==> config.mk <==
export PLATFORM = asap7
export DESIGN_NAME = bloom_hash_gen
export DESIGN_NICKNAME = d
export VERILOG_FILES = /design/src/rtl/bloom_hash_gen.sv
export SDC_FILE = /design/constraint.sdc
export NUM_CORES = 1
export LEC_CHECK = 0
export BUFFER_PORTS_ARGS = -buffer_cell BUFx2_ASAP7_75t_R
export CAP_MARGIN = 20
export CELL_PAD_IN_SITES_DETAIL_PLACEMENT = 1
export CELL_PAD_IN_SITES_GLOBAL_PLACEMENT = 2
export CORE_UTILIZATION = 35
export CORNER = WC
export DETAILED_ROUTE_END_ITERATION = 6
export PLACE_DENSITY = 0.8
export RECOVER_POWER = 50
export SYNTH_ARGS = -nofsm -noshare
export SYNTH_HDL_FRONTEND = slang
export SYNTH_SLANG_ARGS = --single-unit
==> constraint.sdc <==
# times in ps, capacitances in fF
create_clock -name clk -period 1280 [get_ports clk]
set_input_delay 64 -clock clk [delete_from_list [all_inputs] [get_ports clk]]
set_output_delay 64 -clock clk [all_outputs]
set_load 10 [all_outputs]
==> src/rtl/bloom_hash_gen.sv <==
// Flow-key hash generator feeding bloom_filter: builds a direction-agnostic TCP key,
// runs two rolling hashes over four key words and emits a pair of distinct SRAM indices.
module bloom_hash_gen #(
  parameter int unsigned SRAM_ADDR_WIDTH = 19,
  parameter logic [31:0] SEED_0          = 32'h0000_0000,
  parameter logic [31:0] SEED_1          = 32'd5381
) (
  input  logic                       clk,
  input  logic                       reset,
  input  logic                       tuple_vld,
  output logic                       tuple_rdy,
  input  logic                       tuple_is_ack,
  input  logic [31:0]                src_ip,
  input  logic [31:0]                dst_ip,
  input  logic [15:0]                src_port,
  input  logic [15:0]                dst_port,
  input  logic [31:0]                seq_num,
  input  logic [31:0]                ack_num,
  input  logic [15:0]                payload_len,
  output logic                       is_ack,
  output logic [SRAM_ADDR_WIDTH-1:0] index_0,
  output logic [SRAM_ADDR_WIDTH-1:0] index_1,
  input  logic                       in_rdy,
  output logic                       in_wr,
  output logic [31:0]                pkts_hashed
);

  localparam int unsigned AW    = SRAM_ADDR_WIDTH;
  localparam int unsigned SHIFT = 32 - AW;

  typedef enum logic [1:0] {
    S_IDLE = 2'd0,
    S_HASH = 2'd1,
    S_OUT  = 2'd2
  } state_t;

  state_t          r_state;
  state_t          w_state_nxt;
  logic [31:0]     r_w [4];
  logic [1:0]      r_cnt;
  logic [31:0]     r_h0;
  logic [31:0]     r_h1;
  logic            r_is_ack;
  logic [AW-1:0]   r_idx0;
  logic [AW-1:0]   r_idx1;
  logic [31:0]     r_pkts;

  logic            w_accept;
  logic [31:0]     w_key [4];
  logic [31:0]     w_word;
  logic [31:0]     w_h0_nxt;
  logic [31:0]     w_h1_nxt;
  logic [31:0]     w_h0_sh;
  logic [31:0]     w_h1_sh;
  logic [AW-1:0]   w_fold0;
  logic [AW-1:0]   w_fold1;
  logic [AW-1:0]   w_idx1_fin;

  // ACK keys swap direction so both halves of a flow land on the same key
  always_comb begin
    if (tuple_is_ack) begin
      w_key[0] = dst_ip;
      w_key[1] = src_ip;
      w_key[2] = {dst_port, src_port};
      w_key[3] = ack_num;
    end else begin
      w_key[0] = src_ip;
      w_key[1] = dst_ip;
      w_key[2] = {src_port, dst_port};
      w_key[3] = seq_num + {16'h0000, payload_len};
    end
  end

  // One hash round per cycle, plus the fold of the would-be final accumulators
  always_comb begin
    w_word     = r_w[r_cnt];
    w_h0_nxt   = {r_h0[26:0], r_h0[31:27]} ^ w_word;
    w_h1_nxt   = (r_h1 << 5) + r_h1 + w_word;
    w_h0_sh    = w_h0_nxt >> SHIFT;
    w_h1_sh    = w_h1_nxt >> SHIFT;
    w_fold0    = w_h0_nxt[AW-1:0] ^ w_h0_sh[AW-1:0];
    w_fold1    = w_h1_nxt[AW-1:0] ^ w_h1_sh[AW-1:0];
    w_idx1_fin = (w_fold1 == w_fold0) ? (w_fold1 ^ AW'(1)) : w_fold1;
  end

  always_comb begin
    w_state_nxt = r_state;
    tuple_rdy   = 1'b0;
    in_wr       = 1'b0;
    w_accept    = 1'b0;
    case (r_state)
      S_IDLE: begin
        tuple_rdy = reset;
        w_accept  = reset & tuple_vld;
        if (w_accept) w_state_nxt = S_HASH;
      end
      S_HASH: begin
        if (r_cnt == 2'd3) w_state_nxt = S_OUT;
      end
      S_OUT: begin
        in_wr = reset & in_rdy;
        if (in_rdy) w_state_nxt = S_IDLE;
      end
      default: w_state_nxt = S_IDLE;
    endcase
  end

  always_ff @(posedge clk) begin
    if (!reset) begin
      r_state  <= S_IDLE;
      r_cnt    <= 2'd0;
      r_h0     <= SEED_0;
      r_h1     <= SEED_1;
      r_is_ack <= 1'b0;
      r_idx0   <= '0;
      r_idx1   <= '0;
      r_pkts   <= 32'd0;
      for (int i = 0; i < 4; i++) r_w[i] <= 32'd0;
    end else begin
      r_state <= w_state_nxt;
      if (w_accept) begin
        for (int i = 0; i < 4; i++) r_w[i] <= w_key[i];
        r_is_ack <= tuple_is_ack;
        r_h0     <= SEED_0;
        r_h1     <= SEED_1;
        r_cnt    <= 2'd0;
      end
      if (r_state == S_HASH) begin
        r_h0  <= w_h0_nxt;
        r_h1  <= w_h1_nxt;
        r_cnt <= r_cnt + 2'd1;
        if (r_cnt == 2'd3) begin
          r_idx0 <= w_fold0;
          r_idx1 <= w_idx1_fin;
        end
      end
      if (in_wr) r_pkts <= r_pkts + 32'd1;
    end
  end

  assign is_ack      = r_is_ack;
  assign index_0     = r_idx0;
  assign index_1     = r_idx1;
  assign pkts_hashed = r_pkts;

endmodule
==> asap7_excerpts/config.mk <==
# Some lines of asap7/config.mk
# A value set with ?= is a default, which the design's own settings replace.
export DONT_USE_CELLS          = *x1p*_ASAP7* *xp*_ASAP7*
export DONT_USE_CELLS          += SDF* ICG*
export PLACE_DENSITY ?= 0.60
export MIN_ROUTING_LAYER       ?= M2
export MIN_CLK_ROUTING_LAYER   ?= M4
export MAX_ROUTING_LAYER       ?= M7
==> asap7_excerpts/tech.lef <==
# Some lines of asap7/lef/asap7_tech_1x_201209.lef
LAYER M2
  TYPE ROUTING ;
  DIRECTION HORIZONTAL ;
  WIDTH 0.018 ;
  PITCH 0.045 0.036 ;
END M2
LAYER M3
  TYPE ROUTING ;
  DIRECTION VERTICAL ;
  PITCH 0.036 ;
  WIDTH 0.018 ;
END M3
LAYER M4
  TYPE ROUTING ;
  DIRECTION HORIZONTAL ;
  PITCH 0.048 ;
  WIDTH 0.024 ;
END M4
LAYER M5
  TYPE ROUTING ;
  DIRECTION VERTICAL ;
  PITCH 0.048 ;
  WIDTH 0.024 ;
END M5
LAYER M6
  TYPE ROUTING ;
  DIRECTION HORIZONTAL ;
  PITCH 0.064 ;
  WIDTH 0.032 ;
END M6
LAYER M7
  TYPE ROUTING ;
  DIRECTION VERTICAL ;
  PITCH 0.064 ;
  WIDTH 0.032 ;
  TYPE ROUTING ;
  DIRECTION VERTICAL ;
END M7
# Some lines of asap7/lef/asap7sc7p5t_28_R_1x_220121a.lef
SITE asap7sc7p5t
  CLASS CORE ;
  SIZE 0.054 BY 0.270 ;
END asap7sc7p5t
==> asap7_excerpts/setRC.tcl <==
# Some lines of asap7/setRC.tcl
# Resistance in kohm and capacitance in fF, per um of wire. Final timing uses extracted values instead.
set_layer_rc -layer M2 -resistance 4.62311E-02 -capacitance 1.84542E-01
set_layer_rc -layer M3 -resistance 3.63251E-02 -capacitance 1.53955E-01
set_layer_rc -layer M4 -resistance 2.03083E-02 -capacitance 1.89434E-01
set_layer_rc -layer M5 -resistance 1.93005E-02 -capacitance 1.71593E-01
set_layer_rc -layer M6 -resistance 1.18619E-02 -capacitance 1.76146E-01
set_layer_rc -layer M7 -resistance 1.25311E-02 -capacitance 1.47030E-01
set_wire_rc -signal -resistance 3.23151E-02 -capacitance 1.73323E-01
set_wire_rc -clock -resistance 5.13971E-02 -capacitance 1.44549E-01
==> asap7_excerpts/cells.lib <==
/* Excerpt of the cell library that the flow read, with its values unchanged. It holds, for a
   selection of cell families, the type with the most total area after synthesis of run 1. Some
   cells of the worst setup path after layout of run 1 are included. Delay tables are given for some
   arcs of that path. Where several tables fit an arc's edges, the slowest sets its delay; tables
   that set no delay on this path are left out. The other tables are samples, cut to their first
   index points. All files have the units and conditions of the first. Other cells, attributes and
   tables are omitted. */
/* asap7/lib/NLDM/asap7sc7p5t_AO_RVT_SS_nldm_211120.lib.gz */
library (asap7sc7p5t_AO_RVT_SS_nldm_211120) {
  delay_model : table_lookup;
  capacitive_load_unit (1,ff);
  leakage_power_unit : "1pW";
  time_unit : "1ps";
  voltage_unit : "1V";
  nom_temperature : 100;
  nom_voltage : 0.63;
  operating_conditions (PVT_0P63V_100C) {
    process : 1;
    temperature : 100;
    voltage : 0.63;
  }
  lu_table_template (delay_template_7x7_x1) {
    variable_1 : input_net_transition;
    variable_2 : total_output_net_capacitance;
  }
  power_lut_template (power_template_7x7_x1) {
    variable_1 : input_transition_time;
    variable_2 : total_output_net_capacitance;
  }
  cell (AO21x1_ASAP7_75t_R) {
    area : 0.08748;
    leakage_power () {
      value : 1595.57;
    }
    pin (Y) {
      direction : output;
      function : "(A1 * A2) + (B)";
      max_capacitance : 46.08;
      timing () {
        related_pin : "A2";
        timing_sense : positive_unate;
        timing_type : combinational;
        cell_fall (delay_template_7x7_x1) {
          index_1 ("5, 10, 20, 40, 80, 160, 320");
          index_2 ("0.72, 1.44, 2.88, 5.76, 11.52, 23.04, 46.08");
          values ( \
            "28.6796, 33.2512, 41.1163, 55.5401, 83.5719, 139.281, 250.574", \
            "29.8134, 34.3991, 42.2846, 56.7174, 84.7505, 140.468, 251.76", \
            "32.7014, 37.2763, 45.1823, 59.6192, 87.6683, 143.397, 254.684", \
            "38.4522, 42.9665, 50.8931, 65.2625, 93.3159, 149.058, 260.358", \
            "46.2973, 51.1757, 59.4184, 74.1947, 102.324, 158.032, 269.329", \
            "57.0604, 62.2124, 70.5925, 85.4702, 114.114, 170.025, 281.293", \
            "71.4606, 76.9944, 85.8811, 101.054, 129.435, 185.429, 296.743" \
          );
        }
      }
      internal_power () {
        related_pin : "B";
        when : "(!A1 * !A2)";
        rise_power (power_template_7x7_x1) {
          index_1 ("5, 10");
          index_2 ("0.72, 1.44, 2.88");
          values ( \
            "0.0825674, 0.085276, 0.087346", \
            "0.0801757, 0.0829891, 0.0852547" \
          );
        }
      }
    }
    pin (A1) {
      direction : input;
      capacitance : 0.514506;
      rise_capacitance : 0.514506;
      fall_capacitance : 0.50706;
    }
    pin (A2) {
      direction : input;
      capacitance : 0.528252;
      rise_capacitance : 0.528014;
      fall_capacitance : 0.528252;
    }
    pin (B) {
      direction : input;
      capacitance : 0.529141;
      rise_capacitance : 0.525341;
      fall_capacitance : 0.529141;
    }
  }
}
/* asap7/lib/NLDM/asap7sc7p5t_SEQ_RVT_SS_nldm_220123.lib */
library (asap7sc7p5t_SEQ_RVT_SS_nldm_220123) {
  power_lut_template (passive_power_template_7x1) {
    variable_1 : input_transition_time;
  }
  cell (DFFHQNx1_ASAP7_75t_R) {
    area : 0.2916;
    leakage_power () {
      value : 3148.24;
    }
    pin (QN) {
      direction : output;
      function : "IQN";
      max_capacitance : 46.08;
    }
    pin (CLK) {
      direction : input;
      capacitance : 0.446638;
      rise_capacitance : 0.446567;
      fall_capacitance : 0.446638;
      internal_power () {
        when : "(!D * !QN)";
        fall_power (passive_power_template_7x1) {
          index_1 ("5, 10, 20");
          values ( \
            "0.451302, 0.449199, 0.445102" \
          );
        }
      }
    }
    pin (D) {
      direction : input;
      capacitance : 0.524726;
      rise_capacitance : 0.524726;
      fall_capacitance : 0.518657;
    }
    ff (IQN,IQNN) {
      clocked_on : "CLK";
      next_state : "!D";
    }
  }
}
/* asap7/lib/NLDM/asap7sc7p5t_SIMPLE_RVT_SS_nldm_211120.lib.gz */
library (asap7sc7p5t_SIMPLE_RVT_SS_nldm_211120) {
  lu_table_template (delay_template_7x7_x1) {
    variable_1 : input_net_transition;
    variable_2 : total_output_net_capacitance;
  }
  cell (AND5x1_ASAP7_75t_R) {
    area : 0.11664;
    pin (Y) {
      direction : output;
      function : "(A * B * C * D * E)";
      max_capacitance : 368.64;
      timing () {
        related_pin : "E";
        timing_sense : positive_unate;
        timing_type : combinational;
        cell_rise (delay_template_7x7_x1) {
          index_1 ("5, 10, 20, 40, 80, 160, 320");
          index_2 ("5.76, 11.52, 23.04, 46.08, 92.16, 184.32, 368.64");
          values ( \
            "91.6368, 129.437, 203.355, 350.643, 645.003, 1233.55, 2410.62", \
            "92.8957, 130.662, 204.585, 351.874, 646.231, 1234.78, 2411.87", \
            "94.8604, 132.645, 206.566, 353.867, 648.223, 1236.77, 2413.87", \
            "98.1136, 135.908, 209.819, 357.122, 651.484, 1240.07, 2417.12", \
            "103.575, 141.381, 215.307, 362.603, 656.965, 1245.71, 2422.61", \
            "111.814, 150.005, 224.008, 371.297, 665.722, 1254.22, 2431.3", \
            "123.798, 162.302, 236.694, 384.2, 678.532, 1267.09, 2444.22" \
          );
        }
      }
    }
    pin (A) {
      direction : input;
      capacitance : 0.481024;
      rise_capacitance : 0.479277;
      fall_capacitance : 0.481024;
    }
    pin (B) {
      direction : input;
      capacitance : 0.433086;
      rise_capacitance : 0.433086;
      fall_capacitance : 0.423627;
    }
    pin (C) {
      direction : input;
      capacitance : 0.431762;
      rise_capacitance : 0.431762;
      fall_capacitance : 0.420615;
    }
    pin (D) {
      direction : input;
      capacitance : 0.431474;
      rise_capacitance : 0.431474;
      fall_capacitance : 0.420947;
    }
    pin (E) {
      direction : input;
      capacitance : 0.469494;
      rise_capacitance : 0.469494;
      fall_capacitance : 0.456673;
    }
  }
  cell (XNOR2x2_ASAP7_75t_R) {
    area : 0.16038;
    leakage_power () {
      value : 3279.96;
    }
    pin (Y) {
      direction : output;
      function : "(A * B) + (!A * !B)";
      max_capacitance : 92.16;
      timing () {
        related_pin : "A";
        timing_sense : negative_unate;
        timing_type : combinational;
        when : "!B";
        cell_rise (delay_template_7x7_x1) {
          index_1 ("5, 10, 20, 40, 80, 160, 320");
          index_2 ("1.44, 2.88, 5.76, 11.52, 23.04, 46.08, 92.16");
          values ( \
            "43.5186, 48.7581, 58.3856, 77.0491, 114.019, 187.816, 335.283", \
            "44.8623, 50.1019, 59.7303, 78.3941, 115.365, 189.161, 336.629", \
            "47.3637, 52.6125, 62.2542, 80.9059, 117.876, 191.675, 339.121", \
            "51.9142, 57.16, 66.8156, 85.4626, 122.457, 196.25, 343.72", \
            "58.4976, 63.6819, 73.3939, 92.0307, 129.006, 202.801, 350.283", \
            "66.9093, 72.1929, 81.8669, 100.535, 137.536, 211.328, 358.795", \
            "77.7018, 83.0555, 92.7222, 111.45, 148.43, 222.225, 370.129" \
          );
        }
      }
    }
    pin (A) {
      direction : input;
      capacitance : 0.902191;
      rise_capacitance : 0.901377;
      fall_capacitance : 0.902191;
    }
    pin (B) {
      direction : input;
      capacitance : 0.858791;
      rise_capacitance : 0.858791;
      fall_capacitance : 0.773648;
    }
  }
}
---- Use of the excerpt's cells after synthesis of run 1 ----
cells by type
  cell type         count  area of all instances (µm²)
  DFFHQNx1          269    78.440
  AO21x1            321    28.081
  XNOR2x2           119    19.085
  AND5x1            4      0.467
  other types (37)  1,686  157.289
  total             2,399  283.362

---- Worst setup path after layout of run 1, arc by arc ----
Extracted parasitics: loads include the wires, and delays are computed at the effective capacitance, not at the whole load.
start of the path
  path kind ............................... flip-flop to flip-flop
  launch clock arrival .................... 125.9 ps
arc by arc
  cell type  pins     edges       input wire delay (ps)  slew at the input (ps)  load capacitance (fF)  cell delay (ps)
  DFFHQNx3   CLK->QN  rise->fall  0.0                    22.5                    7.48                   133.2
  BUFx2      A->Y     fall->fall  1.1                    72.0                    14.34                  81.9
  OA211x2    A2->Y    fall->fall  1.7                    84.0                    0.60                   67.9
  AO21x1     B->Y     fall->fall  0.0                    20.0                    3.52                   50.4
  FAx1       A->SN    fall->fall  0.7                    45.9                    3.18                   143.0
  MAJx2      C->Y     fall->fall  0.2                    153.1                   3.11                   77.4
  MAJx2      C->Y     fall->fall  0.2                    30.4                    1.02                   46.7
  MAJx2      C->Y     fall->fall  0.1                    21.7                    4.57                   56.3
  OA211x2    B->Y     fall->fall  0.8                    41.2                    1.09                   63.5
  AOI21x1    B->Y     fall->rise  0.0                    22.2                    7.57                   63.9
  AND4x1     D->Y     rise->rise  0.4                    120.9                   2.13                   71.6
  NOR3x1     C->Y     rise->fall  0.3                    44.6                    5.47                   54.1
  XNOR2x2    A->Y     fall->rise  0.3                    73.2                    0.53                   54.1
  AND5x1     E->Y     rise->rise  0.0                    15.6                    0.64                   60.4
  AND3x1     C->Y     rise->rise  0.0                    23.9                    0.58                   37.0
  AND5x1     E->Y     rise->rise  0.0                    17.9                    0.93                   62.7
  XNOR2x2    B->Y     rise->fall  0.1                    27.6                    0.72                   55.2
  AO21x1     A2->Y    fall->fall  0.1                    15.0                    0.66                   30.9
at the end point
  data arrival time ....................... 1,342.3 ps
  data required time ...................... 1,394.6 ps
  setup slack ............................. 52.3 ps

==> report_table.html, run 1 <==
<table>
<tr><th>Metric</th><th>Value</th></tr>
<tr><th colspan="2">Setup path</th></tr>
<tr><td>CP Capture Type</td><td>flop</td></tr>
<tr><td>Largest incremental delay on the critical path</td><td>143 ps</td></tr>
<tr><td>CP Class</td><td>reg -&gt; reg</td></tr>
<tr><td>Arrival time worst endpoint</td><td>1342 ps</td></tr>
<tr><td>Critical-path top delay cell</td><td>FAx1_ASAP7_75t_R</td></tr>
<tr><td>Required time at the endpoint of the critical path</td><td>1395 ps</td></tr>
<tr><td>WP buf/inv</td><td>1</td></tr>
<tr><td>Cell family with most CP delay</td><td>adder cells</td></tr>
<tr><td>Reg2reg end</td><td>index_1[0]</td></tr>
<tr><td>Worst path most repeated cell</td><td>MAJx2_ASAP7_75t_R</td></tr>
<tr><td>Highest fanout seen on the critical path</td><td>17</td></tr>
<tr><td>Kind of launch point of the worst setup path</td><td>flop</td></tr>
<tr><td>Cell depth of the worst flop-to-flop path</td><td>17</td></tr>
<tr><td>Sequence of cells on the critical path</td><td>BUFx2 -&gt; OA211x2 -&gt; AO21x1 -&gt; FAx1 -&gt; MAJx2 -&gt; MAJx2 -&gt; MAJx2 -&gt; OA211x2 -&gt; AOI21x1 -&gt; AND4x1 -&gt; NOR3x1 -&gt; XNOR2x2 -&gt; AND5x1 -&gt; AND3x1 -&gt; AND5x1 -&gt; XNOR2x2 -&gt; AO21x1</td></tr>
<tr><td>Minimum setup slack among reg-to-reg paths</td><td>52 ps</td></tr>
<tr><th colspan="2">Hold path</th></tr>
<tr><td>Sink of the worst hold path</td><td>r_w[1][4]</td></tr>
<tr><td>Worst hold path depth</td><td>3</td></tr>
<tr><td>HP Start</td><td>dst_ip[4]</td></tr>
<tr><td>Path class of the lowest-slack min-delay path</td><td>in -&gt; reg</td></tr>
<tr><th colspan="2">Placed design</th></tr>
<tr><td>PortBufs</td><td>253</td></tr>
<tr><td>Final RePlAce weighted congestion</td><td>0.612</td></tr>
<tr><td>Placed standard-cell area</td><td>298 um^2</td></tr>
<tr><td>Detailed placer's ending HPWL</td><td>6.49 mm</td></tr>
<tr><th colspan="2">Run status</th></tr>
<tr><td>Outcome</td><td>complete, but fails checks</td></tr>
<tr><td>Violations in the final reports</td><td>slew limit</td></tr>
<tr><th colspan="2">Clock network</th></tr>
<tr><td>H-Tree Depth</td><td>1</td></tr>
<tr><td>Later-pin clock latency in the skew report</td><td>129 ps</td></tr>
<tr><td>CTS Root Cell</td><td>BUFx8_ASAP7_75t_R</td></tr>
<tr><td>Clock sink count</td><td>269</td></tr>
<tr><td>Maximum number of buffers from clock root to sink</td><td>3</td></tr>
<tr><td>CTS tree</td><td>built</td></tr>
<tr><td>Num CTS Buffers</td><td>18</td></tr>
<tr><td>Register clock-pin slew on the reported worst setup and hold paths</td><td>23 ps</td></tr>
<tr><th colspan="2">Final layout</th></tr>
<tr><td>Fraction of layout cells with a size suffix above 1</td><td>42.7%</td></tr>
<tr><td>Area added between synthesis and finish</td><td>10.6%</td></tr>
<tr><td>Register cell area after layout</td><td>78.5 um^2</td></tr>
<tr><td>Ant diodes</td><td>0</td></tr>
<tr><td>Cell area after layout</td><td>314 um^2</td></tr>
<tr><td>Finished Core Util</td><td>38.9%</td></tr>
<tr><td>Total Nets Final</td><td>2820</td></tr>
<tr><td>FILL cells</td><td>5043</td></tr>
<tr><td>Most frequent cells in the layout</td><td>BUFx2_ASAP7_75t_R (382), AO21x1_ASAP7_75t_R (321), DFFHQNx1_ASAP7_75t_R (267)</td></tr>
<tr><td>Most common cell after layout, fill and taps aside</td><td>BUFx2_ASAP7_75t_R</td></tr>
<tr><td>Total area of multi-input combinational cells</td><td>178 um^2</td></tr>
<tr><th colspan="2">Synthesis</th></tr>
<tr><td>Cell variety after synth</td><td>41</td></tr>
<tr><td>Average cell area after synthesis</td><td>0.118 um^2</td></tr>
<tr><td>Number of warnings reported in the yosys synthesis log</td><td>1</td></tr>
<tr><td>Share of async-settable or async-resettable flops after synthesis</td><td>0%</td></tr>
<tr><td>Post-synthesis share of cell area spent on and, or, nand and nor gates</td><td>24.0%</td></tr>
<tr><td>Gate Count Post-Synth</td><td>2399</td></tr>
<tr><td>Leading register cell type out of synthesis</td><td>DFFHQNx1_ASAP7_75t_R</td></tr>
<tr><td>Combinational family with the most area after synthesis</td><td>simple AND/OR/NAND/NOR gates</td></tr>
<tr><td>Proportion of synthesized chip area in sequential cells</td><td>27.7%</td></tr>
<tr><td>Area share of xor/xnor cells in the synthesized design</td><td>12.5%</td></tr>
<tr><td>Total of flip-flops plus latches after synthesis</td><td>269</td></tr>
<tr><td>Compound-Gate Fraction of Synth Area</td><td>22.1%</td></tr>
<tr><td>Post-synthesis instance area</td><td>283 um^2</td></tr>
<tr><td>Net Count, Synth</td><td>2609</td></tr>
<tr><td>Adder-cell area share of the yosys netlist</td><td>4.36%</td></tr>
<tr><th colspan="2">STA</th></tr>
<tr><td>Period Utilization, post-route</td><td>95.9%</td></tr>
<tr><td>Highest clock rate</td><td>0.815 GHz</td></tr>
<tr><td>Total of endpoints with negative setup slack in the final report</td><td>0</td></tr>
<tr><td>Pins Over Slew Limit</td><td>236</td></tr>
<tr><td>Time the worst path needs with I/O delays and setup</td><td>1228 ps</td></tr>
<tr><td>Worst slew margin relative to its limit</td><td>-89.8%</td></tr>
<tr><td>Final TNS setup</td><td>0 ps</td></tr>
<tr><td>Count of final hold-check violations</td><td>0</td></tr>
<tr><td>Maximum clock skew at final layout</td><td>12.3 ps</td></tr>
<tr><td>Actual transition at the worst max-transition pin</td><td>607 ps</td></tr>
<tr><td>Setup repair after global routing missed its margin</td><td>false</td></tr>
<tr><th colspan="2">Power</th></tr>
<tr><td>Cell leakage power</td><td>4010 nW</td></tr>
<tr><td>PD cells</td><td>2700 mW/mm^2</td></tr>
<tr><td>Peak ir drop on the vdd network</td><td>0.00117 V</td></tr>
<tr><th colspan="2">Floorplanning</th></tr>
<tr><td>Floorplan die width</td><td>30.5 um</td></tr>
<tr><td>Initial Util</td><td>35.2%</td></tr>
<tr><td>Number of placed I/O pins</td><td>254</td></tr>
<tr><td>Std-Cell Rows</td><td>105</td></tr>
<tr><td>Area of the die</td><td>927 um^2</td></tr>
<tr><td>Core region area</td><td>805 um^2</td></tr>
<tr><td>DIE HEIGHT</td><td>30.5 um</td></tr>
<tr><th colspan="2">Drt</th></tr>
<tr><td>M4 wire len</td><td>545 um</td></tr>
<tr><td>M2 layer wirelength in the final routing</td><td>3.40 mm</td></tr>
<tr><td>Average wire length per cell after detail routing</td><td>2.85 um</td></tr>
<tr><td>M3 WL</td><td>4.00 mm</td></tr>
<tr><td>Detailed Routing Iterations Pass 1</td><td>6</td></tr>
<tr><td>Routed Wire Length</td><td>8.23 mm</td></tr>
<tr><td>Number of remaining DRC errors</td><td>0</td></tr>
<tr><td>Violation count after the first detailed-routing iteration</td><td>514</td></tr>
<tr><td>Via-per-instance ratio</td><td>7.60</td></tr>
<tr><td>Remaining number of nets flagged by the antenna check after routing</td><td>0</td></tr>
<tr><td>Vias</td><td>21940</td></tr>
<tr><th colspan="2">GRT</th></tr>
<tr><td>Number of global-route vias before repair</td><td>20392</td></tr>
<tr><td>Gr usage total</td><td>10.3%</td></tr>
<tr><td>Overflow after GRT</td><td>0</td></tr>
<tr><td>Pin count of the biggest net entering global routing</td><td>105</td></tr>
<tr><td>Wire length of the first global-routing pass</td><td>12.0 mm</td></tr>
<tr><th colspan="2">Flow run</th></tr>
<tr><td>Number of violations of the max-capacitance limit</td><td>0</td></tr>
</table>
kinds of logic after synthesis:
logic type,after synthesis
adder cells (fa/ha/maj),78
XOR/XNOR,221
AND/OR/NAND/NOR,755
buffers and inverters,467
AO/OA/AOI/OAI,609
flip-flops,269
how the worst max path moves through the flow:
stage	startpoint	slack, ps	cells after the start	end
floorplan	flop	0.7	24	index_1[0]
global placement	flop	85	20	index_1[0]
detailed placement	flop	68	17	index_1[0]
CTS	flop	62	17	index_1[0]
global route	flop	19	18	index_1[0]
finish	flop	52	17	index_1[0]
power breakdown:
| group | internal, mW | total [mW] | switching, mW |
|---|---|---|---|
| clock network | 0.0967 | 0.171 | 0.0740 |
| logic | 0.225 | 0.450 | 0.222 |
| registers | 0.217 | 0.226 | 0.00776 |
sequential cells by signal, indices dropped and copies added, names as in the netlist, named ones only:
name	count
r_h0	32
pkts_hashed	32
r_cnt	2
r_state	2
is_ack	1
r_w	128
r_h1	32
index_1	19
index_0	19
worst register-to-register path: cells and delay by family (launching register included):
kind                       cells  stage delay [ps]
xor gates and xnor gates       2              110
AOI/OAI and AO/OA              5              279
buffers and inverters          1               83
and+or+nand+nor                5              287
adders and majority gates      4              325
DFF                            1              133
repair_timing:
| action | 4_1_cts | 5_1_grt |
|---|---|---|
| hold buffers | 104 | 5 |
| hold endpoints to repair | 105 | 5 |
| setup buffers | 0 | 0 |
| resized for setup | 0 | 0 |
layout make-up:
| cell class | count | share of cell area (%) |
|---|---|---|
| Tap cell | 263 | 2.45 |
| Clock inverter | 3 | 0.158 |
| Timing Repair Buffer | 393 | 9.33 |
| Clock buffer | 29 | 2.39 |
| Multi-Input combinational cell | 1663 | 56.9 |
| Inverter | 265 | 3.73 |
| Sequential cell | 269 | 25.0 |
metal layers:
| metal | vias up | GRT usage (%) | part of all wire, % |
|---|---|---|---|
| M2 | 12296 | 24.5 | 41 |
| M7 | - | 0 | 0 |
| M6 | 2 | 0 | 0 |
| M3 | 1100 | 21.3 | 49 |
| M4 | 212 | 2.06 | 6.6 |
| M1 | 8328 | - | - |
| M5 | 2 | 2.14 | 3.5 |
through the flow:
stage | hold WS, ps | cells | total power, mW | setup WS, ps
after global routing | 0.0306 | 2885 | 0.871 | 19.1
after detailed placement | 99.3 | 2744 | 0.674 | 68.1
after global placement | 99.0 | 2744 | 0.670 | 84.7
final | 5.28 | 2885 | 0.846 | 52.3
after CTS | 0.0262 | 2880 | 0.846 | 62.3
after floorplan | 81.8 | 2399 | 0.605 | 0.749
synth_stat cells (25+ instances only):
| master | n | share of area, % |
|---|---|---|
| NAND2x1_ASAP7_75t_R | 122 | 3.8 |
| OR3x1_ASAP7_75t_R | 92 | 2.8 |
| AND2x2_ASAP7_75t_R | 172 | 5.3 |
| OA211x2_ASAP7_75t_R | 90 | 3.7 |
| OAI21x1_ASAP7_75t_R | 25 | 1.0 |
| NOR2x1_ASAP7_75t_R | 88 | 2.7 |
| AND3x1_ASAP7_75t_R | 169 | 5.2 |
| DFFHQNx1_ASAP7_75t_R | 269 | 28 |
| AO32x1_ASAP7_75t_R | 26 | 1.1 |
| AO21x1_ASAP7_75t_R | 321 | 9.9 |
| FAx1_ASAP7_75t_R | 29 | 2.1 |
| OR2x2_ASAP7_75t_R | 53 | 1.6 |
| OA21x2_ASAP7_75t_R | 90 | 3.2 |
| BUFx2_ASAP7_75t_R | 194 | 5.0 |
| INVx1_ASAP7_75t_R | 263 | 4.1 |
| MAJx2_ASAP7_75t_R | 49 | 2.3 |
| XOR2x2_ASAP7_75t_R | 101 | 5.7 |
| XNOR2x2_ASAP7_75t_R | 119 | 6.7 |
Note: power is estimated with default switching activity, not from simulation.
==> run 2, diff against run 1 <==
--- a/config.mk
+++ b/config.mk
@@ -7,12 +7,11 @@
 export LEC_CHECK = 0
 export BUFFER_PORTS_ARGS = -buffer_cell BUFx2_ASAP7_75t_R
 export CAP_MARGIN = 20
-export CELL_PAD_IN_SITES_DETAIL_PLACEMENT = 1
-export CELL_PAD_IN_SITES_GLOBAL_PLACEMENT = 2
-export CORE_UTILIZATION = 35
+export CORE_ASPECT_RATIO = 0.9
+export CORE_UTILIZATION = 54
 export CORNER = WC
 export DETAILED_ROUTE_END_ITERATION = 6
-export PLACE_DENSITY = 0.8
+export PLACE_DENSITY = 0.79
 export RECOVER_POWER = 50
 export SYNTH_ARGS = -nofsm -noshare
 export SYNTH_HDL_FRONTEND = slang
==> run 2 against run 1 <==
The run still ends with slew limit unresolved; final cell count decreased by 6.5%; sequential power about the same; fmax decreased by 1.1%; utilization increased by 19 points; clock skew decreased by 0.16 ps; clock power decreased by 6%; register-to-register slack got worse by 14 ps; via count decreased by 1.9%; global-route usage increased by 2.6 points.
==> report_table.html, run 2 (synthesized netlist as in run 1, its figures left out) <==
<table>
<tr><th>Metric</th><th>Value</th></tr>
<tr><th colspan="2">Run status</th></tr>
<tr><td>Outcome</td><td>complete, but fails checks</td></tr>
<tr><td>Violations in the final reports</td><td>slew limit</td></tr>
<tr><th colspan="2">Floorplanning</th></tr>
<tr><td>DIE HEIGHT</td><td>23.7 um</td></tr>
<tr><td>Area of the die</td><td>620 um^2</td></tr>
<tr><td>Initial Util</td><td>54.5%</td></tr>
<tr><td>Std-Cell Rows</td><td>80</td></tr>
<tr><td>Number of placed I/O pins</td><td>254</td></tr>
<tr><td>Floorplan die width</td><td>26.1 um</td></tr>
<tr><td>Core region area</td><td>520 um^2</td></tr>
<tr><th colspan="2">Setup path</th></tr>
<tr><td>Arrival time worst endpoint</td><td>1356 ps</td></tr>
<tr><td>Cell depth of the worst flop-to-flop path</td><td>17</td></tr>
<tr><td>Required time at the endpoint of the critical path</td><td>1394 ps</td></tr>
<tr><td>Crit path depth</td><td>17</td></tr>
<tr><td>Sequence of cells on the critical path</td><td>INVx1 -&gt; BUFx2 -&gt; OA211x2 -&gt; AO21x1 -&gt; FAx1 -&gt; MAJx2 -&gt; MAJx2 -&gt; OA211x2 -&gt; AOI21x1 -&gt; AND4x1 -&gt; NOR3x1 -&gt; XNOR2x2 -&gt; AND5x1 -&gt; AND3x1 -&gt; AND5x1 -&gt; XNOR2x2 -&gt; AO21x1</td></tr>
<tr><td>Reg2reg end</td><td>index_1[0]</td></tr>
<tr><td>CP Capture Type</td><td>flop</td></tr>
<tr><td>Capture point of the worst path</td><td>index_1[0]</td></tr>
<tr><td>CP Class</td><td>reg -&gt; reg</td></tr>
<tr><td>Critical-path top delay cell</td><td>FAx1_ASAP7_75t_R</td></tr>
<tr><td>WP buf/inv</td><td>2</td></tr>
<tr><td>Minimum setup slack among reg-to-reg paths</td><td>38 ps</td></tr>
<tr><td>Largest incremental delay on the critical path</td><td>170 ps</td></tr>
<tr><td>Highest fanout seen on the critical path</td><td>26</td></tr>
<tr><td>Kind of launch point of the worst setup path</td><td>flop</td></tr>
<tr><td>Cell family with most CP delay</td><td>adder cells</td></tr>
<tr><th colspan="2">Power</th></tr>
<tr><td>Reported net switching power</td><td>293 uW</td></tr>
<tr><td>Part of the total power dissipated in combinational logic</td><td>53.5%</td></tr>
<tr><td>Cell leakage power</td><td>3910 nW</td></tr>
<tr><td>Peak ir drop on the vdd network</td><td>0.00123 V</td></tr>
<tr><td>PnR Total Power</td><td>828 uW</td></tr>
<tr><td>Clk network pwr share</td><td>19.3%</td></tr>
<tr><td>Switching part of the total</td><td>35.4%</td></tr>
<tr><td>Part of the power in registers</td><td>27.2%</td></tr>
<tr><td>PD cells</td><td>2730 mW/mm^2</td></tr>
<tr><td>Design internal power</td><td>531 uW</td></tr>
<tr><th colspan="2">STA</th></tr>
<tr><td>Final Worst Setup Slack</td><td>38.4 ps</td></tr>
<tr><td>Highest clock rate</td><td>0.805 GHz</td></tr>
<tr><td>Time the worst path needs with I/O delays and setup</td><td>1242 ps</td></tr>
<tr><td>Period Utilization, post-route</td><td>97.0%</td></tr>
<tr><td>Maximum clock skew at final layout</td><td>12.1 ps</td></tr>
<tr><td>Actual transition at the worst max-transition pin</td><td>569 ps</td></tr>
<tr><td>Final TNS setup</td><td>0 ps</td></tr>
<tr><td>Setup repair after global routing missed its margin</td><td>false</td></tr>
<tr><td>Pins Over Slew Limit</td><td>230</td></tr>
<tr><td>Total of endpoints with negative setup slack in the final report</td><td>0</td></tr>
<tr><td>Count of final hold-check violations</td><td>0</td></tr>
<tr><td>Worst slew margin relative to its limit</td><td>-77.7%</td></tr>
<tr><td>Final Hold Slack</td><td>1.34 ps</td></tr>
<tr><th colspan="2">Clock network</th></tr>
<tr><td>Post-cts resize count</td><td>0</td></tr>
<tr><td>Num CTS Buffers</td><td>16</td></tr>
<tr><td>CTS Root Cell</td><td>BUFx8_ASAP7_75t_R</td></tr>
<tr><td>Maximum number of buffers from clock root to sink</td><td>3</td></tr>
<tr><td>Clock sink count</td><td>269</td></tr>
<tr><td>CTS tree</td><td>built</td></tr>
<tr><td>H-Tree Depth</td><td>1</td></tr>
<tr><td>Register clock-pin slew on the reported worst setup and hold paths</td><td>25 ps</td></tr>
<tr><td>Later-pin clock latency in the skew report</td><td>125 ps</td></tr>
<tr><th colspan="2">Final layout</th></tr>
<tr><td>Total Nets Final</td><td>2738</td></tr>
<tr><td>Post-route insts no fill</td><td>2698</td></tr>
<tr><td>Most flops, register</td><td>r_w</td></tr>
<tr><td>Most frequent cells in the layout</td><td>AO21x1_ASAP7_75t_R (321), BUFx2_ASAP7_75t_R (304), DFFHQNx1_ASAP7_75t_R (267)</td></tr>
<tr><td>Finished Core Util</td><td>58.4%</td></tr>
<tr><td>Ant diodes</td><td>0</td></tr>
<tr><td>Most common cell after layout, fill and taps aside</td><td>AO21x1_ASAP7_75t_R</td></tr>
<tr><td>Fraction of layout cells with a size suffix above 1</td><td>40.8%</td></tr>
<tr><td>Number of flip-flops under the largest register name</td><td>128</td></tr>
<tr><td>Area added between synthesis and finish</td><td>7.16%</td></tr>
<tr><td>Cell area after layout</td><td>304 um^2</td></tr>
<tr><th colspan="2">GRT</th></tr>
<tr><td>Overflow after GRT</td><td>0</td></tr>
<tr><td>Gr usage total</td><td>13.0%</td></tr>
<tr><td>Pin count of the biggest net entering global routing</td><td>103</td></tr>
<tr><td>Number of global-route vias before repair</td><td>19210</td></tr>
<tr><td>Wire length of the first global-routing pass</td><td>10.3 mm</td></tr>
<tr><th colspan="2">Placed design</th></tr>
<tr><td>PortBufs</td><td>253</td></tr>
<tr><td>Post-Place Worst Slack</td><td>62.5 ps</td></tr>
<tr><td>Number of placed cells counting well taps</td><td>2635</td></tr>
<tr><td>Final RePlAce weighted congestion</td><td>0.667</td></tr>
<tr><td>Detailed placer's ending HPWL</td><td>5.53 mm</td></tr>
<tr><td>Placed standard-cell area</td><td>294 um^2</td></tr>
<tr><th colspan="2">Drt</th></tr>
<tr><td>Average wire length per cell after detail routing</td><td>2.58 um</td></tr>
<tr><td>Violation count after the first detailed-routing iteration</td><td>699</td></tr>
<tr><td>Number of remaining DRC errors</td><td>0</td></tr>
<tr><td>Via-per-instance ratio</td><td>7.97</td></tr>
<tr><td>M3 WL</td><td>3.29 mm</td></tr>
<tr><td>Remaining number of nets flagged by the antenna check after routing</td><td>0</td></tr>
<tr><td>Vias</td><td>21515</td></tr>
<tr><td>M4 wire len</td><td>879 um</td></tr>
<tr><td>Detailed Routing Iterations Pass 1</td><td>5</td></tr>
<tr><td>Routed Wire Length</td><td>6.96 mm</td></tr>
<tr><td>M2 layer wirelength in the final routing</td><td>2.50 mm</td></tr>
<tr><th colspan="2">Hold path</th></tr>
<tr><td>Path class of the lowest-slack min-delay path</td><td>in -&gt; reg</td></tr>
<tr><th colspan="2">Flow run</th></tr>
<tr><td>Number of violations of the max-capacitance limit</td><td>0</td></tr>
</table>
==> run 2: cell types whose count changed in the layout (fill, tap and decap cells not counted), moves of 2 or more <==
cell	delta
BUFx6f_ASAP7_75t_R	-2
BUFx5_ASAP7_75t_R	-2
BUFx16f_ASAP7_75t_R	-2
BUFx3_ASAP7_75t_R	+2
BUFx10_ASAP7_75t_R	-4
BUFx2_ASAP7_75t_R	-78
BUFx24_ASAP7_75t_R	+2
==> run 2: repair_timing <==
item                                    in CTS  in global routing
endpoints found under the setup margin       0                  1
setup buffers                                0                  2
hold buffers                                18                 15
endpoints found under the hold margin       19                 16
==> run 2: area by class of cell <==
class / instances / area [um^2]
Clock buffer: 25 / 6.91
Multi-Input combinational cell: 1663 / 178
Fill cell: 2614 / 217
Sequential cell: 269 / 78.5
Tap cell: 160 / 4.67
Timing Repair Buffer: 313 / 23.2
Clock inverter: 3 / 0.248
Inverter: 265 / 11.7
==> run 2: worst min-delay path by stage <==
stage / startpoint / to / slack (ps) / cells past startpoint
final: dst_ip[11] / r_w[1][11] / 1 / 3
after global routing: src_ip[21] / r_w[0][21] / 0.08 / 3
after CTS: src_port[14] / r_w[2][30] / 0.1 / 3
after detailed placement: is_ack / is_ack / 100 / 2
after global placement: is_ack / is_ack / 100 / 2
after floorplan: in_rdy / r_state[1] / 82 / 2
==> run 2: power by group through the flow <==
stage / Clock (mW) / Combinational [mW] / Sequential (mW)
final: 0.160 / 0.443 / 0.225
after global routing: 0.166 / 0.456 / 0.226
after CTS: 0.160 / 0.435 / 0.225
after detailed placement: 0 / 0.433 / 0.232
after global placement: 0 / 0.429 / 0.232
after floorplan: 0 / 0.375 / 0.230
==> run 2: layer usage <==
metal  track usage, %  vias to the layer above  part of all wire (%)
M1                  -                     8162                     -
M2               30.8                    11487                    36
M3               26.0                     1615                    47
M4               3.65                      249                    13
M5               2.77                        2                   4.1
M6                  0                        0                     0
M7                  0                        -                     0
==> run 2: worst register-to-register path: cells and delay by family (launching register included) <==
| kind | cells | stage delay (ps) |
|---|---|---|
| adders and majority gates | 3 | 309 |
| and+or+nand+nor | 5 | 292 |
| AOI/OAI and AO/OA | 5 | 243 |
| buffers and inverters | 2 | 187 |
| xor gates and xnor gates | 2 | 109 |
| DFF | 1 | 93 |
==> run 3, diff against run 2 <==
--- a/config.mk
+++ b/config.mk
@@ -5,12 +5,14 @@
 export SDC_FILE = /design/constraint.sdc
 export NUM_CORES = 1
 export LEC_CHECK = 0
+export ABC_AREA = 1
 export BUFFER_PORTS_ARGS = -buffer_cell BUFx2_ASAP7_75t_R
 export CAP_MARGIN = 20
 export CORE_ASPECT_RATIO = 0.9
 export CORE_UTILIZATION = 54
 export CORNER = WC
 export DETAILED_ROUTE_END_ITERATION = 6
+export GPL_ROUTABILITY_DRIVEN = 0
 export PLACE_DENSITY = 0.79
 export RECOVER_POWER = 50
 export SYNTH_ARGS = -nofsm -noshare
==> run 3 against run 2 <==
The flow still finishes with violations (slew limit); die area fell by 4.4%; setup slack better by 91 ps; global-route usage is 0.63 points higher; register-to-register slack better by 91 ps; clock skew increased by 0.75 ps; via count up 0.89%; fmax grew 7.9%; final cell count increased by 4.4%; routed wire length is 1.4% lower; critical endpoint unchanged; largest cell class unchanged.
==> report_table.html, run 3 <==
<table>
<tr><th>Metric</th><th>Value</th></tr>
<tr><th colspan="2">Power</th></tr>
<tr><td>Peak ir drop on the vdd network</td><td>0.00215 V</td></tr>
<tr><td>Part of the total power dissipated in combinational logic</td><td>64.7%</td></tr>
<tr><td>PD cells</td><td>3630 mW/mm^2</td></tr>
<tr><td>Reported net switching power</td><td>517 uW</td></tr>
<tr><td>Switching part of the total</td><td>46.3%</td></tr>
<tr><td>Part of the power in registers</td><td>21.4%</td></tr>
<tr><td>Clk network pwr share</td><td>13.9%</td></tr>
<tr><td>Design internal power</td><td>595 uW</td></tr>
<tr><td>Cell leakage power</td><td>3740 nW</td></tr>
<tr><th colspan="2">Placed design</th></tr>
<tr><td>Post-Place Worst Slack</td><td>174 ps</td></tr>
<tr><td>PortBufs</td><td>253</td></tr>
<tr><td>Detailed placer's ending HPWL</td><td>5.26 mm</td></tr>
<tr><td>Placed standard-cell area</td><td>284 um^2</td></tr>
<tr><th colspan="2">Drt</th></tr>
<tr><td>Routed Wire Length</td><td>6.86 mm</td></tr>
<tr><td>Violation count after the first detailed-routing iteration</td><td>574</td></tr>
<tr><td>Vias</td><td>21706</td></tr>
<tr><td>Remaining number of nets flagged by the antenna check after routing</td><td>0</td></tr>
<tr><td>Number of remaining DRC errors</td><td>0</td></tr>
<tr><td>Average wire length per cell after detail routing</td><td>2.43 um</td></tr>
<tr><td>Via-per-instance ratio</td><td>7.70</td></tr>
<tr><td>Detailed Routing Iterations Pass 1</td><td>5</td></tr>
<tr><th colspan="2">Clock network</th></tr>
<tr><td>Later-pin clock latency in the skew report</td><td>127 ps</td></tr>
<tr><td>Num CTS Buffers</td><td>17</td></tr>
<tr><td>Count of hold-fix buffers inserted at cts</td><td>214</td></tr>
<tr><td>Maximum number of buffers from clock root to sink</td><td>3</td></tr>
<tr><td>Post-CTS Setup Repair Bufs</td><td>0</td></tr>
<tr><td>Register clock-pin slew on the reported worst setup and hold paths</td><td>27 ps</td></tr>
<tr><td>Clock sink count</td><td>269</td></tr>
<tr><td>CTS tree</td><td>built</td></tr>
<tr><td>CTS Root Cell</td><td>BUFx8_ASAP7_75t_R</td></tr>
<tr><td>H-Tree Depth</td><td>1</td></tr>
<tr><td>Post-cts resize count</td><td>0</td></tr>
<tr><th colspan="2">Synthesis</th></tr>
<tr><td>Top-count cell post-synth</td><td>INVx1_ASAP7_75t_R</td></tr>
<tr><td>Gate Count Post-Synth</td><td>2270</td></tr>
<tr><td>Net Count, Synth</td><td>2480</td></tr>
<tr><td>Number of warnings reported in the yosys synthesis log</td><td>1</td></tr>
<tr><td>Total of flip-flops plus latches after synthesis</td><td>269</td></tr>
<tr><td>Leading post-synthesis cells by instance count</td><td>INVx1_ASAP7_75t_R (330), DFFHQNx1_ASAP7_75t_R (269), AO21x1_ASAP7_75t_R (238), NOR2x1_ASAP7_75t_R (229), AND2x2_ASAP7_75t_R (144)</td></tr>
<tr><td>Cell variety after synth</td><td>41</td></tr>
<tr><td>Area contributors post-synth</td><td>DFFHQNx1_ASAP7_75t_R (29%), AO21x1_ASAP7_75t_R (7.7%), NOR2x1_ASAP7_75t_R (7.4%)</td></tr>
<tr><td>Largest area contributor in the netlist</td><td>DFFHQNx1_ASAP7_75t_R</td></tr>
<tr><td>Top cell type's share of synthesized area</td><td>29.1%</td></tr>
<tr><td>Proportion of synthesized chip area in sequential cells</td><td>29.1%</td></tr>
<tr><td>Average cell area after synthesis</td><td>0.119 um^2</td></tr>
<tr><td>Post-synthesis instance area</td><td>270 um^2</td></tr>
<tr><td>Leading register cell type out of synthesis</td><td>DFFHQNx1_ASAP7_75t_R</td></tr>
<tr><td>Share of async-settable or async-resettable flops after synthesis</td><td>0%</td></tr>
<tr><th colspan="2">STA</th></tr>
<tr><td>Pins Over Slew Limit</td><td>296</td></tr>
<tr><td>Total of endpoints with negative setup slack in the final report</td><td>0</td></tr>
<tr><td>Actual transition at the worst max-transition pin</td><td>566 ps</td></tr>
<tr><td>Setup repair after global routing missed its margin</td><td>false</td></tr>
<tr><td>Count of final hold-check violations</td><td>0</td></tr>
<tr><td>Highest clock rate</td><td>0.869 GHz</td></tr>
<tr><td>Time the worst path needs with I/O delays and setup</td><td>1151 ps</td></tr>
<tr><td>Period Utilization, post-route</td><td>89.9%</td></tr>
<tr><td>Final Worst Setup Slack</td><td>129 ps</td></tr>
<tr><td>Final TNS setup</td><td>0 ps</td></tr>
<tr><td>Worst slew margin relative to its limit</td><td>-77.0%</td></tr>
<tr><td>Maximum clock skew at final layout</td><td>12.9 ps</td></tr>
<tr><th colspan="2">Final layout</th></tr>
<tr><td>Most flops, register</td><td>r_w</td></tr>
<tr><td>Most common cell after layout, fill and taps aside</td><td>BUFx2_ASAP7_75t_R</td></tr>
<tr><td>Total Nets Final</td><td>2861</td></tr>
<tr><td>Area added between synthesis and finish</td><td>14.0%</td></tr>
<tr><td>Finished Core Util</td><td>62.2%</td></tr>
<tr><td>Number of flip-flops under the largest register name</td><td>128</td></tr>
<tr><td>Most frequent cells in the layout</td><td>BUFx2_ASAP7_75t_R (493), INVx1_ASAP7_75t_R (329), DFFHQNx1_ASAP7_75t_R (267)</td></tr>
<tr><td>Fraction of layout cells with a size suffix above 1</td><td>34.5%</td></tr>
<tr><td>Cell area after layout</td><td>308 um^2</td></tr>
<tr><td>Ant diodes</td><td>0</td></tr>
<tr><th colspan="2">Setup path</th></tr>
<tr><td>Sequence of cells on the critical path</td><td>BUFx5 -&gt; AO21x1 -&gt; AO21x1 -&gt; NAND2x1 -&gt; FAx1 -&gt; XOR2x2 -&gt; INVx1 -&gt; NOR2x1 -&gt; AND2x2 -&gt; AND2x2 -&gt; AOI221x1 -&gt; NAND2x1 -&gt; NOR2x1 -&gt; OAI21x1 -&gt; AOI21x1 -&gt; NOR2x1 -&gt; OAI21x1 -&gt; NOR2x1 -&gt; NAND2x1 -&gt; NOR3x1 -&gt; XOR2x2 -&gt; AOI21x1</td></tr>
<tr><td>Required time at the endpoint of the critical path</td><td>1373 ps</td></tr>
<tr><td>CP Capture Type</td><td>flop</td></tr>
<tr><td>Cell family with most CP delay</td><td>simple AND/OR/NAND/NOR gates</td></tr>
<tr><td>Largest incremental delay on the critical path</td><td>140 ps</td></tr>
<tr><td>Cell depth of the worst flop-to-flop path</td><td>22</td></tr>
<tr><td>CP Class</td><td>reg -&gt; reg</td></tr>
<tr><td>Highest fanout seen on the critical path</td><td>81</td></tr>
<tr><td>Kind of launch point of the worst setup path</td><td>flop</td></tr>
<tr><td>Worst path most repeated cell</td><td>NOR2x1_ASAP7_75t_R</td></tr>
<tr><td>Arrival time worst endpoint</td><td>1243 ps</td></tr>
<tr><td>Critical-path top delay cell</td><td>FAx1_ASAP7_75t_R</td></tr>
<tr><td>Crit path depth</td><td>22</td></tr>
<tr><td>Minimum setup slack among reg-to-reg paths</td><td>129 ps</td></tr>
<tr><td>WP buf/inv</td><td>2</td></tr>
<tr><th colspan="2">Floorplanning</th></tr>
<tr><td>Area of the die</td><td>593 um^2</td></tr>
<tr><td>Std-Cell Rows</td><td>78</td></tr>
<tr><td>Initial Util</td><td>54.5%</td></tr>
<tr><td>Floorplan die width</td><td>25.6 um</td></tr>
<tr><td>Core region area</td><td>495 um^2</td></tr>
<tr><td>Number of placed I/O pins</td><td>254</td></tr>
<tr><td>DIE HEIGHT</td><td>23.2 um</td></tr>
<tr><th colspan="2">GRT</th></tr>
<tr><td>M3 Usage GRT</td><td>27.4%</td></tr>
<tr><td>GR M4 Demand/Resource</td><td>3.61%</td></tr>
<tr><td>Overflow after GRT</td><td>0</td></tr>
<tr><td>Gr usage total</td><td>13.6%</td></tr>
<tr><td>M2 usage</td><td>32.5%</td></tr>
<tr><td>Number of global-route vias before repair</td><td>19812</td></tr>
<tr><td>Most crowded layer after global routing</td><td>M2</td></tr>
<tr><td>Pin count of the biggest net entering global routing</td><td>113</td></tr>
<tr><td>Wire length of the first global-routing pass</td><td>10.4 mm</td></tr>
<tr><th colspan="2">Hold path</th></tr>
<tr><td>Path class of the lowest-slack min-delay path</td><td>in -&gt; reg</td></tr>
<tr><td>Worst hold path depth</td><td>3</td></tr>
<tr><th colspan="2">Run status</th></tr>
<tr><td>Outcome</td><td>complete, but fails checks</td></tr>
<tr><td>Violations in the final reports</td><td>slew limit</td></tr>
<tr><th colspan="2">Flow run</th></tr>
<tr><td>Number of violations of the max-capacitance limit</td><td>0</td></tr>
</table>
run 3: worst paths after layout:
| path | startpoint | endpoint |
|---|---|---|
| worst max-delay path | flop | index_1[0] |
| worst min-delay path | dst_ip[26] | r_w[1][26] |
| worst max register to register | flop | index_1[0] |
| worst min register to register | r_w[3][15] | r_w[3][15] |
run 3: logic make-up after synthesis:
family	share of synthesized area, %
AO/OA/AOI/OAI	30.8
AND/OR/NAND/NOR	20.6
buffers and inverters	9.25
flip-flops	29.1
XOR/XNOR	7.75
adder cells (fa/ha/maj)	2.49
run 3: layout make-up:
type                            count  area, um^2
Clock buffer                       22        6.09
Tap cell                          156        4.55
Inverter                          334        14.7
Fill cell                        2434         187
Sequential cell                   269        78.5
Timing Repair Buffer              497        36.4
Clock inverter                      8       0.991
Multi-Input combinational cell   1532         166
run 3: power by group through the flow:
| stage | Combinational [mW] | Sequential, mW | Clock, mW |
|---|---|---|---|
| after floorplan | 0.610 | 0.243 | 0 |
| after global placement | 0.690 | 0.245 | 0 |
| after detailed placement | 0.702 | 0.245 | 0 |
| after CTS | 0.713 | 0.239 | 0.155 |
| after global routing | 0.750 | 0.239 | 0.161 |
| final | 0.722 | 0.239 | 0.155 |
run 3: per-stage QoR:
step	hold WS (ps)	std cells	total power, mW
5_1_grt	-0.0399	2818	1.15
3_3_place_gp	75.9	2558	0.935
3_5_place_dp	76.7	2558	0.947
4_1_cts	0.0837	2802	1.11
2_1_floorplan	71.8	2270	0.853
6_report	2.42	2818	1.12
run 3: layer usage:
metal	vias up	wire length, um
M7	-	3
M6	2	0
M5	3	210
M4	204	945
M3	1800	3310
M2	11370	2390
M1	8327	-
run 3: tightest hold or removal path: cells and delay by family:
kind            cells  cell delay, ps
buf+inv             2              51
compound gates      1              35
